<file path="src/rtl/tcu_priv_timer_sched_pkg.sv">
// Shared constants and types for the privileged timer scheduler and its countdown timer.
package tcu_priv_timer_sched_pkg;

    localparam int unsigned TIMER_SIZE   = 32;
    localparam int unsigned CLKFREQ_MHZ  = 100;
    localparam int unsigned NUM_SLOTS    = 8;
    localparam int unsigned SLOT_W       = $clog2(NUM_SLOTS);
    localparam int unsigned TIMER_FACTOR = 1000 / CLKFREQ_MHZ;
    // Covers one full scan plus the early-fire tolerance of the countdown timer.
    localparam int unsigned SLACK        = TIMER_FACTOR * (NUM_SLOTS + 4);

    // Value 0 cancels a slot on cfg and stops the countdown timer on program.
    localparam logic [TIMER_SIZE-1:0] VALUE_STOP = '0;

    typedef enum logic [1:0] {
        ST_IDLE    = 2'd0,
        ST_SCAN    = 2'd1,
        ST_PROGRAM = 2'd2,
        ST_FIRE    = 2'd3
    } state_e;

endpackage

</file>
<file path="src/rtl/tcu_priv_timer_slots.sv">
// Per-slot armed/deadline/pending storage with indexed read and lowest-pending encoder.
module tcu_priv_timer_slots
    import tcu_priv_timer_sched_pkg::*;
(
    input  logic                  clk_i,
    input  logic                  reset_n_i,
    input  logic                  wr_en,
    input  logic [SLOT_W-1:0]     wr_slot,
    input  logic                  wr_arm,
    input  logic [TIMER_SIZE-1:0] wr_deadline,
    input  logic                  exp_en,
    input  logic [SLOT_W-1:0]     exp_slot,
    input  logic                  ack_en,
    input  logic [SLOT_W-1:0]     ack_slot,
    input  logic [SLOT_W-1:0]     rd_slot,
    output logic                  rd_armed_c,
    output logic [TIMER_SIZE-1:0] rd_deadline_c,
    output logic                  pend_any_c,
    output logic [SLOT_W-1:0]     pend_lowest_c
);

    logic [NUM_SLOTS-1:0]  armed_q;
    logic [NUM_SLOTS-1:0]  pending_q;
    logic [NUM_SLOTS-1:0]  pend_rest;
    logic [TIMER_SIZE-1:0] deadline_q [NUM_SLOTS];

    always_ff @(posedge clk_i) begin
        if (!reset_n_i) begin
            armed_q   <= '0;
            pending_q <= '0;
        end else begin
            if (wr_en) armed_q[wr_slot] <= wr_arm;
            if (exp_en) begin
                armed_q[exp_slot]   <= 1'b0;
                pending_q[exp_slot] <= 1'b1;
            end
            if (ack_en) pending_q[ack_slot] <= 1'b0;
        end
    end

    // Deadlines are only meaningful while armed, so they need no reset.
    always_ff @(posedge clk_i) begin
        if (wr_en) deadline_q[wr_slot] <= wr_deadline;
    end

    assign rd_armed_c    = armed_q[rd_slot];
    assign rd_deadline_c = deadline_q[rd_slot];

    // Priority view excludes the slot being acknowledged so the next one is ready at once.
    always_comb begin
        pend_rest = pending_q;
        if (ack_en) pend_rest[ack_slot] = 1'b0;
        pend_lowest_c = '0;
        for (int i = NUM_SLOTS - 1; i >= 0; i--) begin
            if (pend_rest[i]) pend_lowest_c = SLOT_W'(i);
        end
    end

    assign pend_any_c = |pend_rest;

endmodule

</file>
<file path="src/rtl/tcu_priv_timer_sched.sv">
// Multiplexes per-activity software timers onto the single privileged countdown timer.
module tcu_priv_timer_sched
    import tcu_priv_timer_sched_pkg::*;
#(
    // Time-base reset value; nonzero only to exercise wrap-around.
    parameter logic [TIMER_SIZE-1:0] NOW_INIT = '0
) (
    input  logic                  clk_i,
    input  logic                  reset_n_i,
    input  logic                  cfg_valid_i,
    input  logic [SLOT_W-1:0]     cfg_slot_i,
    input  logic [TIMER_SIZE-1:0] cfg_value_i,
    output logic                  cfg_stall_o,
    output logic                  timer_value_valid_o,
    output logic [TIMER_SIZE-1:0] timer_value_o,
    input  logic                  timer_int_valid_i,
    output logic                  timer_int_stall_o,
    output logic                  irq_valid_o,
    output logic [SLOT_W-1:0]     irq_slot_o,
    input  logic                  irq_stall_i
);

    localparam logic signed [TIMER_SIZE-1:0] SLACK_S = TIMER_SIZE'(SLACK);
    localparam logic [TIMER_SIZE-1:0]        STEP    = TIMER_SIZE'(TIMER_FACTOR);

    state_e                       state_q, state_d;
    logic [TIMER_SIZE-1:0]        now_q;
    logic [SLOT_W-1:0]            scan_q;
    logic                         min_valid_q;
    logic [TIMER_SIZE-1:0]        min_dl_q;

    logic                         cfg_take, int_take, exp_en, ack_en, min_upd, irq_load;
    logic                         rd_armed, pend_any;
    logic [TIMER_SIZE-1:0]        rd_deadline;
    logic [SLOT_W-1:0]            pend_lowest;
    logic signed [TIMER_SIZE-1:0] rem, min_rem;

    // Remaining times are signed so deadlines stay comparable across time-base wrap.
    assign rem     = $signed(rd_deadline - now_q);
    assign min_rem = $signed(min_dl_q - now_q);

    tcu_priv_timer_slots u_slots (
        .clk_i         (clk_i),
        .reset_n_i     (reset_n_i),
        .wr_en         (cfg_take),
        .wr_slot       (cfg_slot_i),
        .wr_arm        ((cfg_value_i != VALUE_STOP) && !cfg_value_i[TIMER_SIZE-1]),
        .wr_deadline   (now_q + cfg_value_i),
        .exp_en        (exp_en),
        .exp_slot      (scan_q),
        .ack_en        (ack_en),
        .ack_slot      (irq_slot_o),
        .rd_slot       (scan_q),
        .rd_armed_c    (rd_armed),
        .rd_deadline_c (rd_deadline),
        .pend_any_c    (pend_any),
        .pend_lowest_c (pend_lowest)
    );

    always_comb begin
        state_d  = state_q;
        cfg_take = 1'b0;
        int_take = 1'b0;
        exp_en   = 1'b0;
        ack_en   = 1'b0;
        min_upd  = 1'b0;
        irq_load = 1'b0;
        case (state_q)
            ST_IDLE: begin
                cfg_take = cfg_valid_i && !cfg_stall_o;
                int_take = timer_int_valid_i && !timer_int_stall_o;
                if (cfg_take || int_take) state_d = ST_SCAN;
            end
            ST_SCAN: begin
                if (rd_armed) begin
                    if (rem <= SLACK_S) exp_en = 1'b1;
                    else if (!min_valid_q || (rem < min_rem)) min_upd = 1'b1;
                end
                if (scan_q == SLOT_W'(NUM_SLOTS - 1))
                    state_d = (pend_any || exp_en) ? ST_FIRE : ST_PROGRAM;
            end
            ST_PROGRAM: state_d = ST_IDLE;
            ST_FIRE: begin
                ack_en   = irq_valid_o && !irq_stall_i;
                irq_load = !irq_valid_o || ack_en;
                if (ack_en && !pend_any) state_d = ST_SCAN;
            end
            default: state_d = ST_IDLE;
        endcase
    end

    always_ff @(posedge clk_i) begin
        if (!reset_n_i) begin
            state_q             <= ST_IDLE;
            now_q               <= NOW_INIT;
            scan_q              <= '0;
            min_valid_q         <= 1'b0;
            min_dl_q            <= '0;
            cfg_stall_o         <= 1'b1;
            timer_int_stall_o   <= 1'b1;
            timer_value_valid_o <= 1'b0;
            timer_value_o       <= '0;
            irq_valid_o         <= 1'b0;
            irq_slot_o          <= '0;
        end else begin
            state_q             <= state_d;
            now_q               <= now_q + STEP;
            cfg_stall_o         <= (state_d != ST_IDLE);
            timer_int_stall_o   <= (state_d != ST_IDLE);
            timer_value_valid_o <= (state_q == ST_PROGRAM);
            scan_q              <= (state_q == ST_SCAN) ? scan_q + SLOT_W'(1) : '0;
            // Program value is relative to the time base of the cycle the strobe is seen.
            if (state_q == ST_PROGRAM)
                timer_value_o <= min_valid_q ? min_dl_q - (now_q + STEP) : VALUE_STOP;
            if ((state_q != ST_SCAN) && (state_d == ST_SCAN)) begin
                min_valid_q <= 1'b0;
            end else if (min_upd) begin
                min_valid_q <= 1'b1;
                min_dl_q    <= rd_deadline;
            end
            if (irq_load) begin
                irq_valid_o <= pend_any;
                if (pend_any) irq_slot_o <= pend_lowest;
            end
        end
    end

endmodule
</file>
<file path="config.mk">
export PLATFORM = ihp-sg13g2
export DESIGN_NAME = tcu_priv_timer_sched
export DESIGN_NICKNAME = d
export VERILOG_FILES = /design/src/rtl/tcu_priv_timer_sched_pkg.sv /design/src/rtl/tcu_priv_timer_slots.sv /design/src/rtl/tcu_priv_timer_sched.sv
export SDC_FILE = /design/constraint.sdc
export NUM_CORES = 1
export LEC_CHECK = 0
export ABC_AREA = 1
export BUFFER_PORTS_ARGS = -buffer_cell sg13g2_buf_2
export CELL_PAD_IN_SITES_DETAIL_PLACEMENT = 1
export CELL_PAD_IN_SITES_GLOBAL_PLACEMENT = 2
export CORE_MARGIN = 20
export CORE_UTILIZATION = 44
export CTS_CLUSTER_DIAMETER = 80
export DETAILED_ROUTE_END_ITERATION = 7
export PLACE_DENSITY = 0.93
export SLEW_MARGIN = 20
export SYNTH_ARGS = -nofsm -noshare
export SYNTH_HDL_FRONTEND = slang
export SYNTH_SLANG_ARGS = --single-unit
</file>
<file path="constraint.sdc">
create_clock -name clk_i -period 7.1 [get_ports clk_i]
set_input_delay 1.42 -clock clk_i [delete_from_list [all_inputs] [get_ports clk_i]]
set_output_delay 1.42 -clock clk_i [all_outputs]
set_load 0.005 [all_outputs]
</file>
After elaboration in Yosys (flattened, before gate mapping)
Memories as Yosys holds them, arrays and structs flattened. A register that Yosys moved wholly into a read port is not among the register bits.
Cells that the tools add are included.
Widths: inputs -> output; s select.
- input port bits: 40
- logic and storage cells: 112
- RAM bits: 256
- output and inout bits: 39
- memories kept: 1
- register bits: 124
- add/sub/neg operators: 6
- bitwise gates (word level): 8
- reductions and logical operators: 27
- magnitude comparators: 8
- multiplexer cells: 44
- equal/unequal tests: 6
- memories (name ; depth ; bits a word ; read ports ; clocked after Yosys merged registers in ; wr ports ; line ; source):
    u_slots.deadline_q ; 8 ; 32 ; 1 ; 1 ; 1 ; tcu_priv_timer_slots.sv:25 ; logic [TIMER_SIZE-1:0] deadline_q [NUM_SLOTS];
- operators by type and width (operator ; number):
    $sub 32x32->32 ; 3
    $mux 8 ; 7
    $add 32x32->32 ; 1
    $add 32x4->32 const B ; 1
    $le 32x8->1 const B ; 1
    $lt 32x32->1 ; 1
    $mux 32 ; 1
    $reduce_bool 32->1 ; 1
    $mux 3 ; 9
    $and 8x8->8 ; 3
    $mux 1 ; 18
    $not 8->8 ; 2
    $lt 3x4->1 const B ; 3
    $demux 1 s3 ; 3
    $ge 3x1->1 const B ; 3
    $logic_and 1x1->1 ; 9
    $bwmux 8 ; 1
    $or 8x8->8 ; 1
    $pmux 2 s4 ; 1
    $reduce_or 8->1 ; 1
    $logic_not 1->1 ; 6
    $mux 2 ; 3
    $reduce_and 2->1 ; 3
    $eq 2x1->1 const B ; 2
    10 further kinds ; 15

Depth between registers and ports, before layout
Gate-level depths: netlist of the first run.
- depth after elaboration: 16
- depth in mapped cells: 53
- gate-level depth less buffers: 48

Hierarchy
A second synthesis of the first run with hierarchy kept.
- cells, all modules: 3203
- area total of the unflattened synthesis: 43909.3 µm²
- by module, submodules not included (module ; area an instance (µm²) ; cells an instance ; times used ; sequential area each (µm²)):
    tcu_priv_timer_slots ; 24265.8 ; 1464 ; 1 ; 13325.0
    tcu_priv_timer_sched ; 19643.5 ; 1739 ; 1 ; 5241.8

Worst setup path after synthesis of the first run
Ideal clock, no wire load.
- path type: input-to-reg
- start point: input port cfg_value_i[1]
- end point: memory u_slots.deadline_q[6][31]
- library setup time: 0.119 ns
- cell stages on the path: 34
- path slack: 2.923 ns
- arrival: 4.058 ns
- required time: 6.981 ns
- buffers on the path: 1
- cells stage by stage: nand2_2 > o21ai_1 > o21ai_1 > a21oi_1 > o21ai_1 > a21o_1 > nand2b_1 > nand3_1 > nand3b_1 > nand2b_1 > nand3_1 > nand2b_2 > nand3_1 > nand2b_1 > nand3_1 > nand2b_2 > nand3_1 > nand2b_1 > nand3_1 > nand2b_2 > nand3_1 > nand2b_2 > nand3_1 > nand2_1 > nand3_1 > nand2_2 > nand3_1 > nand2_2 > nand3_1 > nand2_1 > nand3_1 > buf_8 > nand3_1 > nand2_1
- cells in the longest elaborated chain, start to end: 1
- RTL lines (item ; line ; source):
    start: declaration ; tcu_priv_timer_sched.sv:12 ; input logic [TIMER_SIZE-1:0] cfg_value_i,
    $add 32x32->32 ; tcu_priv_timer_sched.sv:48 ; .wr_deadline (now_q + cfg_value_i),
    end: declaration ; tcu_priv_timer_slots.sv:25 ;
No other way between the ends.

Worst setup path after layout of the first run
- start point: input port cfg_value_i[2]
- end point: memory u_slots.deadline_q[6][31]
The elaborated chain is that of the path after synthesis.

==> results of run 1 <==
==> cells in the mapped netlist, drive strengths merged, types with 28 or more instances <==
cell type  number
nand2         627
buf           226
mux2           41
xnor2          79
nand3         177
nor3           43
and2           28
dfrbpq        379
nor2          422
inv           315
nor2b          83
o21ai         135
a21oi         389
a22oi          43
nand2b        105
==> registers in the layout, summed over array words and instances, names as in the netlist <==
register,flops
timer_value_valid_o,1
u_slots.deadline_q,256
min_valid_q,1
irq_slot_o,3
u_slots.pending_q,8
now_q,31
state_q,2
u_slots.armed_q,8
irq_valid_o,1
timer_value_o,32
scan_q,3
timer_int_stall_o,1
min_dl_q,32
==> stage by stage <==
stage | util [%] | cell area, sq um | power (mW)
global route | 49.0 | 48600 | 7.40
CTS | 49.0 | 48600 | 7.10
floorplan | - | 46900 | 4.69
finish | 49.0 | 48600 | 7.10
detailed placement | 45.9 | 45500 | 5.03
global placement | 45.9 | 45500 | 4.95
==> worst register-to-register path: cells and delay by family, from the launching register on <==
family                 cells  stage delay, ns
buffers and inverters      5            0.97
AO/OA/AOI/OAI              1            0.06
XOR/XNOR                   1            0.11
AND/OR/NAND/NOR           38            3.47
flip-flops                 1            0.21
==> routing by layer <==
layer	up-vias	routed length, um	GRT usage, %
Metal5	-	5	0
Metal4	4	2120	0.363
Metal3	256	46200	17.1
Metal2	9540	52600	24.5
Metal1	11100	-	-
==> power by group through the flow <==
| stage | clock (mW) | combinational, mW | sequential [mW] |
|---|---|---|---|
| 2_1_floorplan | 0 | 0.994 | 3.69 |
| 3_3_place_gp | 0 | 1.21 | 3.74 |
| 3_5_place_dp | 0 | 1.27 | 3.76 |
| 4_1_cts | 2.08 | 1.28 | 3.74 |
| 5_1_grt | 2.16 | 1.46 | 3.77 |
| 6_report | 2.08 | 1.28 | 3.74 |
==> area by class of cell <==
type | instances | area [sq um]
fillers | 7157 | 50600
clock inverters | 4 | 27.2
clock buffers | 68 | 3060
inverters | 315 | 1860
repair buffers | 242 | 1900
tie cells | 379 | 2750
multi-input cells | 2271 | 20500
flip-flops and latches | 379 | 18600
==> logic make-up (layout without fill, tap and decap cells) <==
family	count (synthesis)	in the layout
AO/OA/AOI/OAI	591	591
buffers and inverters	542	629
AND/OR/NAND/NOR	1538	1538
multiplexers	41	41
other	1	379
XOR/XNOR	101	101
flip-flops	379	379
==> how the worst max path moves through the flow <==
stage / start / to / slack (ns) / depth (start not counted)
2_1_floorplan: cfg_value_i[1] / u_slots.deadline_q[6][31] / 2.92 / 34
3_3_place_gp: cfg_value_i[2] / u_slots.deadline_q[6][31] / 2.10 / 34
3_5_place_dp: cfg_value_i[2] / u_slots.deadline_q[7][31] / 1.80 / 34
4_1_cts: cfg_value_i[2] / u_slots.deadline_q[6][31] / 2.14 / 34
5_1_grt: scan_q[0] / min_dl_q[6] / 1.57 / 43
6_report: cfg_value_i[2] / u_slots.deadline_q[6][31] / 2.03 / 34
==> run summary, run 1 <==
OUTCOME
--------------------------------------------------------------------------------
Status                                                              finished, final reports clean

FLOORPLANNING
--------------------------------------------------------------------------------
Count of pins on the block boundary                                           79
Die W                                                                     357 um
Initial core utilization                                                   44.5%
Well-tap cell count                                                            0
Core footprint                                                      0.0992 sq mm
Standard-cell row count                                                       83
Full die area                                                        0.127 sq mm
Vertical extent of the die                                                357 um

SYNTHESIS
--------------------------------------------------------------------------------
Warning count from the yosys run                                               1
Sequential fraction of the synthesis area                                  42.1%
Largest family of logic cells by synthesized area                   simple AND/OR/NAND/NOR gates
Syn Area/Cell                                                         13.8 sq um
Simple-gate area share of the yosys netlist                                28.7%
Share of the synthesized area in compound gates (AO/OA/AOI/OAI)            12.6%
Flip-flop and latch count after synthesis                                    379
Number of cells produced by synthesis                                       3193
Fraction of post-synthesis cell area in the top cell type by area          42.1%
Main area contributors after synthesis                              dfrbpq_1, nand2_1, a21oi_1
Xor-xnor portion of the synthesized cell area                              3.32%
Area of the mapped netlist                                          0.0441 sq mm
Dominant register cell in the synthesized netlist                       dfrbpq_1
Yosys top cell by area                                                  dfrbpq_1
Fraction of synthesized area in multiplexers                               1.69%
Netlist cell types                                                            40

GLOBAL ROUTE
--------------------------------------------------------------------------------
Largest net degree at the start of global routing                              9
GRT Util Overall                                                           10.3%
Final global-route overflow total                                              0
First-pass GRT wire length                                             155000 um
Number of antenna violations at the first check in global routing              0
Via count of the first global-routing pass                                 22.3k

PLACE
--------------------------------------------------------------------------------
Count of buffers inserted at the top-level ports                              78
Worst setup slack after placement                                        1.80 ns
Total instance count after detailed placement                               3586
Placer Congestion                                                          0.480
HPWL reported at the end of detailed placement                          82000 um

FINISH
--------------------------------------------------------------------------------
Most common cell after layout, fill and taps aside                       nand2_1
Share of layout cells above drive strength 1                               9.35%
Area growth from synthesis to layout                                       10.2%
Fin nets                                                                    3687
ANT cells                                                                      0
Top library cells by usage in the layout, fill and taps aside       nand2_1, nor2_1, a21oi_1
Final Instance Count excl. Fillers                                          3658

ROUTE
--------------------------------------------------------------------------------
Average wire per cell in the routed design                               27.6 um
Post-detailed-route DRC marker count                                           0
Count of antenna-violating nets left after detailed routing                    0
Number of vias per cell                                                     5.70
Total Routed Length                                                    101000 um
Total iterations of the first detailed-routing run                             5
Starting DRC count in detailed routing                                       824
Via count                                                                  20.9k

TIMING
--------------------------------------------------------------------------------
Max transition margin                                                      73.5%
Post-route clock period utilization                                        71.4%
Setup TNS Final                                                             0 ns
Final setup slack of the worst path                                      2.03 ns
Final-report max-slew violation count                                          0
Setup repair after global routing missed its margin                        false
Setup violators final                                                          0
Slew at the pin closest to its max-slew limit                           0.665 ns
Clock skew after layout                                               0.00902 ns
Final critical-path required period                                      5.07 ns
Number of hold violations in the final report                                  0
Pins over their fanout limit                                                   0
Hold slack                                                              0.297 ns
Max Fclk                                                               0.197 GHz

WORST SETUP PATH
--------------------------------------------------------------------------------
Class of the most critical setup path                               primary input to flop
Arrival time of data at the critical path endpoint                       5.23 ns
Largest fanout on the critical path                                            8
Delay of the slowest critical-path stage                                 0.39 ns
CP required                                                              7.27 ns
Critical Path Most Common Cell                                           nand3_1
Category of the worst setup path launch point                       primary input
Worst reg2reg path depth                                                      45
Capturing point of the worst reg2reg path                            min_dl_q[6]
Worst-case register-to-register setup slack                              2.16 ns
Dominant delay contributor by cell family on the critical path      simple AND/OR/NAND/NOR gates
Setup crit end kind                                                         flop
Worst flop-to-flop path startpoint                                     scan_q[0]
Crit path max-delay cell type                                            nand3_1
Number of buffers and inverters on the critical path                           1

PWR
--------------------------------------------------------------------------------
Clock power frac                                                           29.2%
Power density over the cells                                         146 mW/mm^2
Cell-internal power                                                      5.43 mW
Switching power total                                                    1.67 mW
Combinational group share of total power                                   18.1%
Net switching share of the total power                                     23.5%
Relative contribution of sequential cells to total power                   52.7%
Leakage                                                                  3020 nW
IR drop worst, VDD                                                       9.00 mV

CLOCKING
--------------------------------------------------------------------------------
Clock H-tree levels                                                            3
Number of buffers on the longest clock path                                    3
Root Driver                                                               buf_16
CTS-repair resized insts                                                       0
CTS clk-pin slew, worst paths                                            0.02 ns
TritonCTS Sinks                                                              379
Number of post-CTS setup repair buffers                                        0
Worst-Skew Late Latency                                                  0.30 ns
CTS Hold Bufs                                                                  0
CTS buffer count                                                              59
CTS tree                                                                    done

RUN
--------------------------------------------------------------------------------
Max-cap check violation count                                                  0

HOLD PATH
--------------------------------------------------------------------------------
Min-Delay Path Depth                                                           2
Launch instance of the worst min-delay path                         u_slots.deadline_q[0][31]
Hold path endpoint                                                  u_slots.deadline_q[0][31]
Worst hold path class                                               flop to flop

Note: power is estimated with default switching activity, not from simulation.
==> inputs of run 2 (changes only) <==
- CORE_UTILIZATION: 44 -> 41
- PLACE_DENSITY: 0.93 -> 0.88
- clock period: 7.1 -> 4.8 ns (I/O delays scaled with it)
==> run 2 against run 1 <==
  * Hold slack worse by 0.0039 ns
  * Largest power group unchanged
  * Worst setup slack worse by 1.6 ns
  * Sequential share of layout area fell by 0.20 points
  * Design area up 0.52%
==> run summary, run 2 (synthesized netlist as in run 1, its figures left out) <==
TIMING
--------------------------------------------------------------------------------
Number of hold violations in the final report                                  0   unchanged
Pins over their fanout limit                                                   0   unchanged
Max Fclk                                                               0.228 GHz
Slew at the pin closest to its max-slew limit                           0.722 ns   was 0.665 ns
Clock skew after layout                                               0.00578 ns   was 0.00902 ns
Max transition margin                                                      71.2%   was 73.5%
Setup TNS Final                                                             0 ns   unchanged
Setup violators final                                                          0   unchanged
Post-route clock period utilization                                        91.5%
Hold slack                                                              0.293 ns   was 0.297 ns
Final critical-path required period                                      4.39 ns
Final-report max-slew violation count                                          0   unchanged
Setup repair after global routing missed its margin                        false   unchanged

ROUTE
--------------------------------------------------------------------------------
Average wire per cell in the routed design                               27.1 um   was 27.6 um
Count of antenna-violating nets left after detailed routing                    0   unchanged
Post-detailed-route DRC marker count                                           0   unchanged
Via count                                                                  21.0k   was 20.9k
Total Routed Length                                                     99600 um   was 101000 um
Starting DRC count in detailed routing                                       817   was 824
Total iterations of the first detailed-routing run                             4   was 5
Number of vias per cell                                                     5.72   was 5.70

WORST SETUP PATH
--------------------------------------------------------------------------------
Number of buffers and inverters on the critical path                           4   was 1
Crit path max-delay cell type                                             nor2_2   was nand3_1
Critical Path Most Common Cell                                           nand2_2   was nand3_1
Worst flop-to-flop path startpoint                                     scan_q[1]   was scan_q[0]
Stages on worst setup path                                                    44   was 34
Worst reg2reg path depth                                                      44   was 45
Delay of the slowest critical-path stage                                 0.28 ns   was 0.39 ns
Worst-case register-to-register setup slack                              0.41 ns   was 2.16 ns
CP required                                                              4.98 ns   was 7.27 ns
Arrival time of data at the critical path endpoint                       4.57 ns   was 5.23 ns
Setup crit end kind                                                         flop   unchanged
Category of the worst setup path launch point                               flop   was primary input
Dominant delay contributor by cell family on the critical path      simple AND/OR/NAND/NOR gates   unchanged
Class of the most critical setup path                               flop to flop   was primary input to flop
Largest fanout on the critical path                                            8   unchanged
Capturing point of the worst reg2reg path                           min_dl_q[28]   was min_dl_q[6]

RUN
--------------------------------------------------------------------------------
Max-cap check violation count                                                  0   unchanged

FINISH
--------------------------------------------------------------------------------
Count of fill cells added during filler insertion                           7719   was 7157
Number of flip-flops under the largest register name                         256   unchanged
Top reg by flops                                                    u_slots.deadline_q   unchanged
Most common cell after layout, fill and taps aside                       nand2_1   unchanged
Final Instance Count excl. Fillers                                          3677   was 3658
Area growth from synthesis to layout                                       10.7%   was 10.2%
Multi-input gate area                                               0.0205 sq mm   unchanged
Share of layout cells above drive strength 1                               9.76%   was 9.35%
Fin nets                                                                    3704   was 3687
ANT cells                                                                      0   unchanged
Top library cells by usage in the layout, fill and taps aside       nand2_1, nor2_1, a21oi_1   unchanged
Storage cell area                                                   0.0186 sq mm   unchanged
Top Registers                                                       u_slots.deadline_q x256, min_dl_q x32, timer_value_o x32   unchanged

GLOBAL ROUTE
--------------------------------------------------------------------------------
First-pass GRT wire length                                             153000 um   was 155000 um
Metal3 GRT Util                                                            15.7%   was 17.1%
Top Usage Layer GRT                                                       Metal2   unchanged
Fraction of Metal2 tracks used by global routing                           22.8%   was 24.5%
Final global-route overflow total                                              0   unchanged
Via count of the first global-routing pass                                 22.3k   about the same
Largest net degree at the start of global routing                              9   unchanged
GRT Util Overall                                                           9.49%   was 10.3%
Number of antenna violations at the first check in global routing              0   unchanged
Metal4 track demand over resource in global routing                      0.0713%   was 0.363%

FLOORPLANNING
--------------------------------------------------------------------------------
Core footprint                                                       0.107 sq mm   was 0.0992 sq mm
Initial core utilization                                                   41.4%   was 44.5%
Vertical extent of the die                                                368 um   was 357 um
Count of pins on the block boundary                                           79   unchanged
Standard-cell row count                                                       86   was 83
Full die area                                                        0.136 sq mm   was 0.127 sq mm
Well-tap cell count                                                            0   unchanged
Die W                                                                     368 um   was 357 um

CLOCKING
--------------------------------------------------------------------------------
CTS clk-pin slew, worst paths                                            0.03 ns   was 0.02 ns
Number of buffers on the longest clock path                                    3   unchanged
CTS tree                                                                    done   unchanged
Worst-Skew Late Latency                                                  0.29 ns   was 0.30 ns
CTS buffer count                                                              60   was 59
TritonCTS Sinks                                                              379   unchanged
Clock H-tree levels                                                            3   unchanged
CTS Hold Bufs                                                                  0   unchanged
Root Driver                                                               buf_16   unchanged

PLACE
--------------------------------------------------------------------------------
Total instance count after detailed placement                               3597   was 3586
HPWL reported at the end of detailed placement                          81700 um   was 82000 um
Count of buffers inserted at the top-level ports                              78   unchanged
Placer Congestion                                                          0.518   was 0.480

HOLD PATH
--------------------------------------------------------------------------------
Launch instance of the worst min-delay path                         u_slots.deadline_q[0][30]   was u_slots.deadline_q[0][31]
Min-Delay Path Depth                                                           2   unchanged
Hold path endpoint                                                  u_slots.deadline_q[0][30]   was u_slots.deadline_q[0][31]
Worst hold path class                                               flop to flop   unchanged

PWR
--------------------------------------------------------------------------------
IR drop worst, VDD                                                       8.81 mV   was 9.00 mV
Post-layout total power                                                  10.5 mW   was 7.10 mW
Leakage                                                                  3470 nW   was 3020 nW
Power density over the cells                                         215 mW/mm^2   was 146 mW/mm^2

OUTCOME
--------------------------------------------------------------------------------
Status                                                              finished, final reports clean   unchanged

[run 2: how the worst max path moves through the flow]
stage	from	to	slack, ns
final	scan_q[1]	min_dl_q[28]	0.41
after global placement	cfg_value_i[1]	u_slots.deadline_q[2][31]	0.44
after CTS	scan_q[2]	min_dl_q[30]	0.38
after detailed placement	cfg_value_i[1]	u_slots.deadline_q[3][31]	0.31
after floorplan	cfg_value_i[1]	u_slots.deadline_q[6][31]	1.08
after global routing	scan_q[2]	min_dl_q[31]	0.003
[run 2: area by class of cell]
cell class	instances	area share, %
Multi-Input combinational cell	2271	41.9
Clock buffer	70	6.36
Clock inverter	5	0.0705
Timing Repair Buffer	258	4.29
Sequential cell	379	38.0
Tie cell	379	5.63
Inverter	315	3.80
[run 2: per-stage QoR]
| stage | cell area (sq um) | util (%) | setup WS [ns] |
|---|---|---|---|
| 2_1_floorplan | 46900 | - | 1.08 |
| 3_3_place_gp | 45700 | 42.9 | 0.435 |
| 3_5_place_dp | 45700 | 42.9 | 0.306 |
| 4_1_cts | 48800 | 45.8 | 0.384 |
| 5_1_grt | 48900 | 45.9 | 0.00274 |
| 6_report | 48900 | 45.9 | 0.409 |
[run 2: where the power goes]
group | total (mW) | internal, mW | switching [mW]
combinational | 1.90 | 0.721 | 1.18
clock | 3.10 | 2.08 | 1.03
sequential | 5.52 | 5.27 | 0.248
[run 2: timing repair]
action | 4_1_cts | 5_1_grt
endpoints found under the setup margin | 0 | 8
setup buffers | 0 | 5
resized for setup | 0 | 3
[run 2: per-layer routing]
layer | wire length (um) | up-vias
Metal1 | - | 11100
Metal2 | 51900 | 9638
Metal3 | 45500 | 295
Metal4 | 2290 | 0
Metal5 | 0 | -
[run 2: worst min-delay path: stages (launching register included)]
cell,delay (ns)
dfrbpq_1,0.18
nand2_1,0.04
nand2_1,0.04
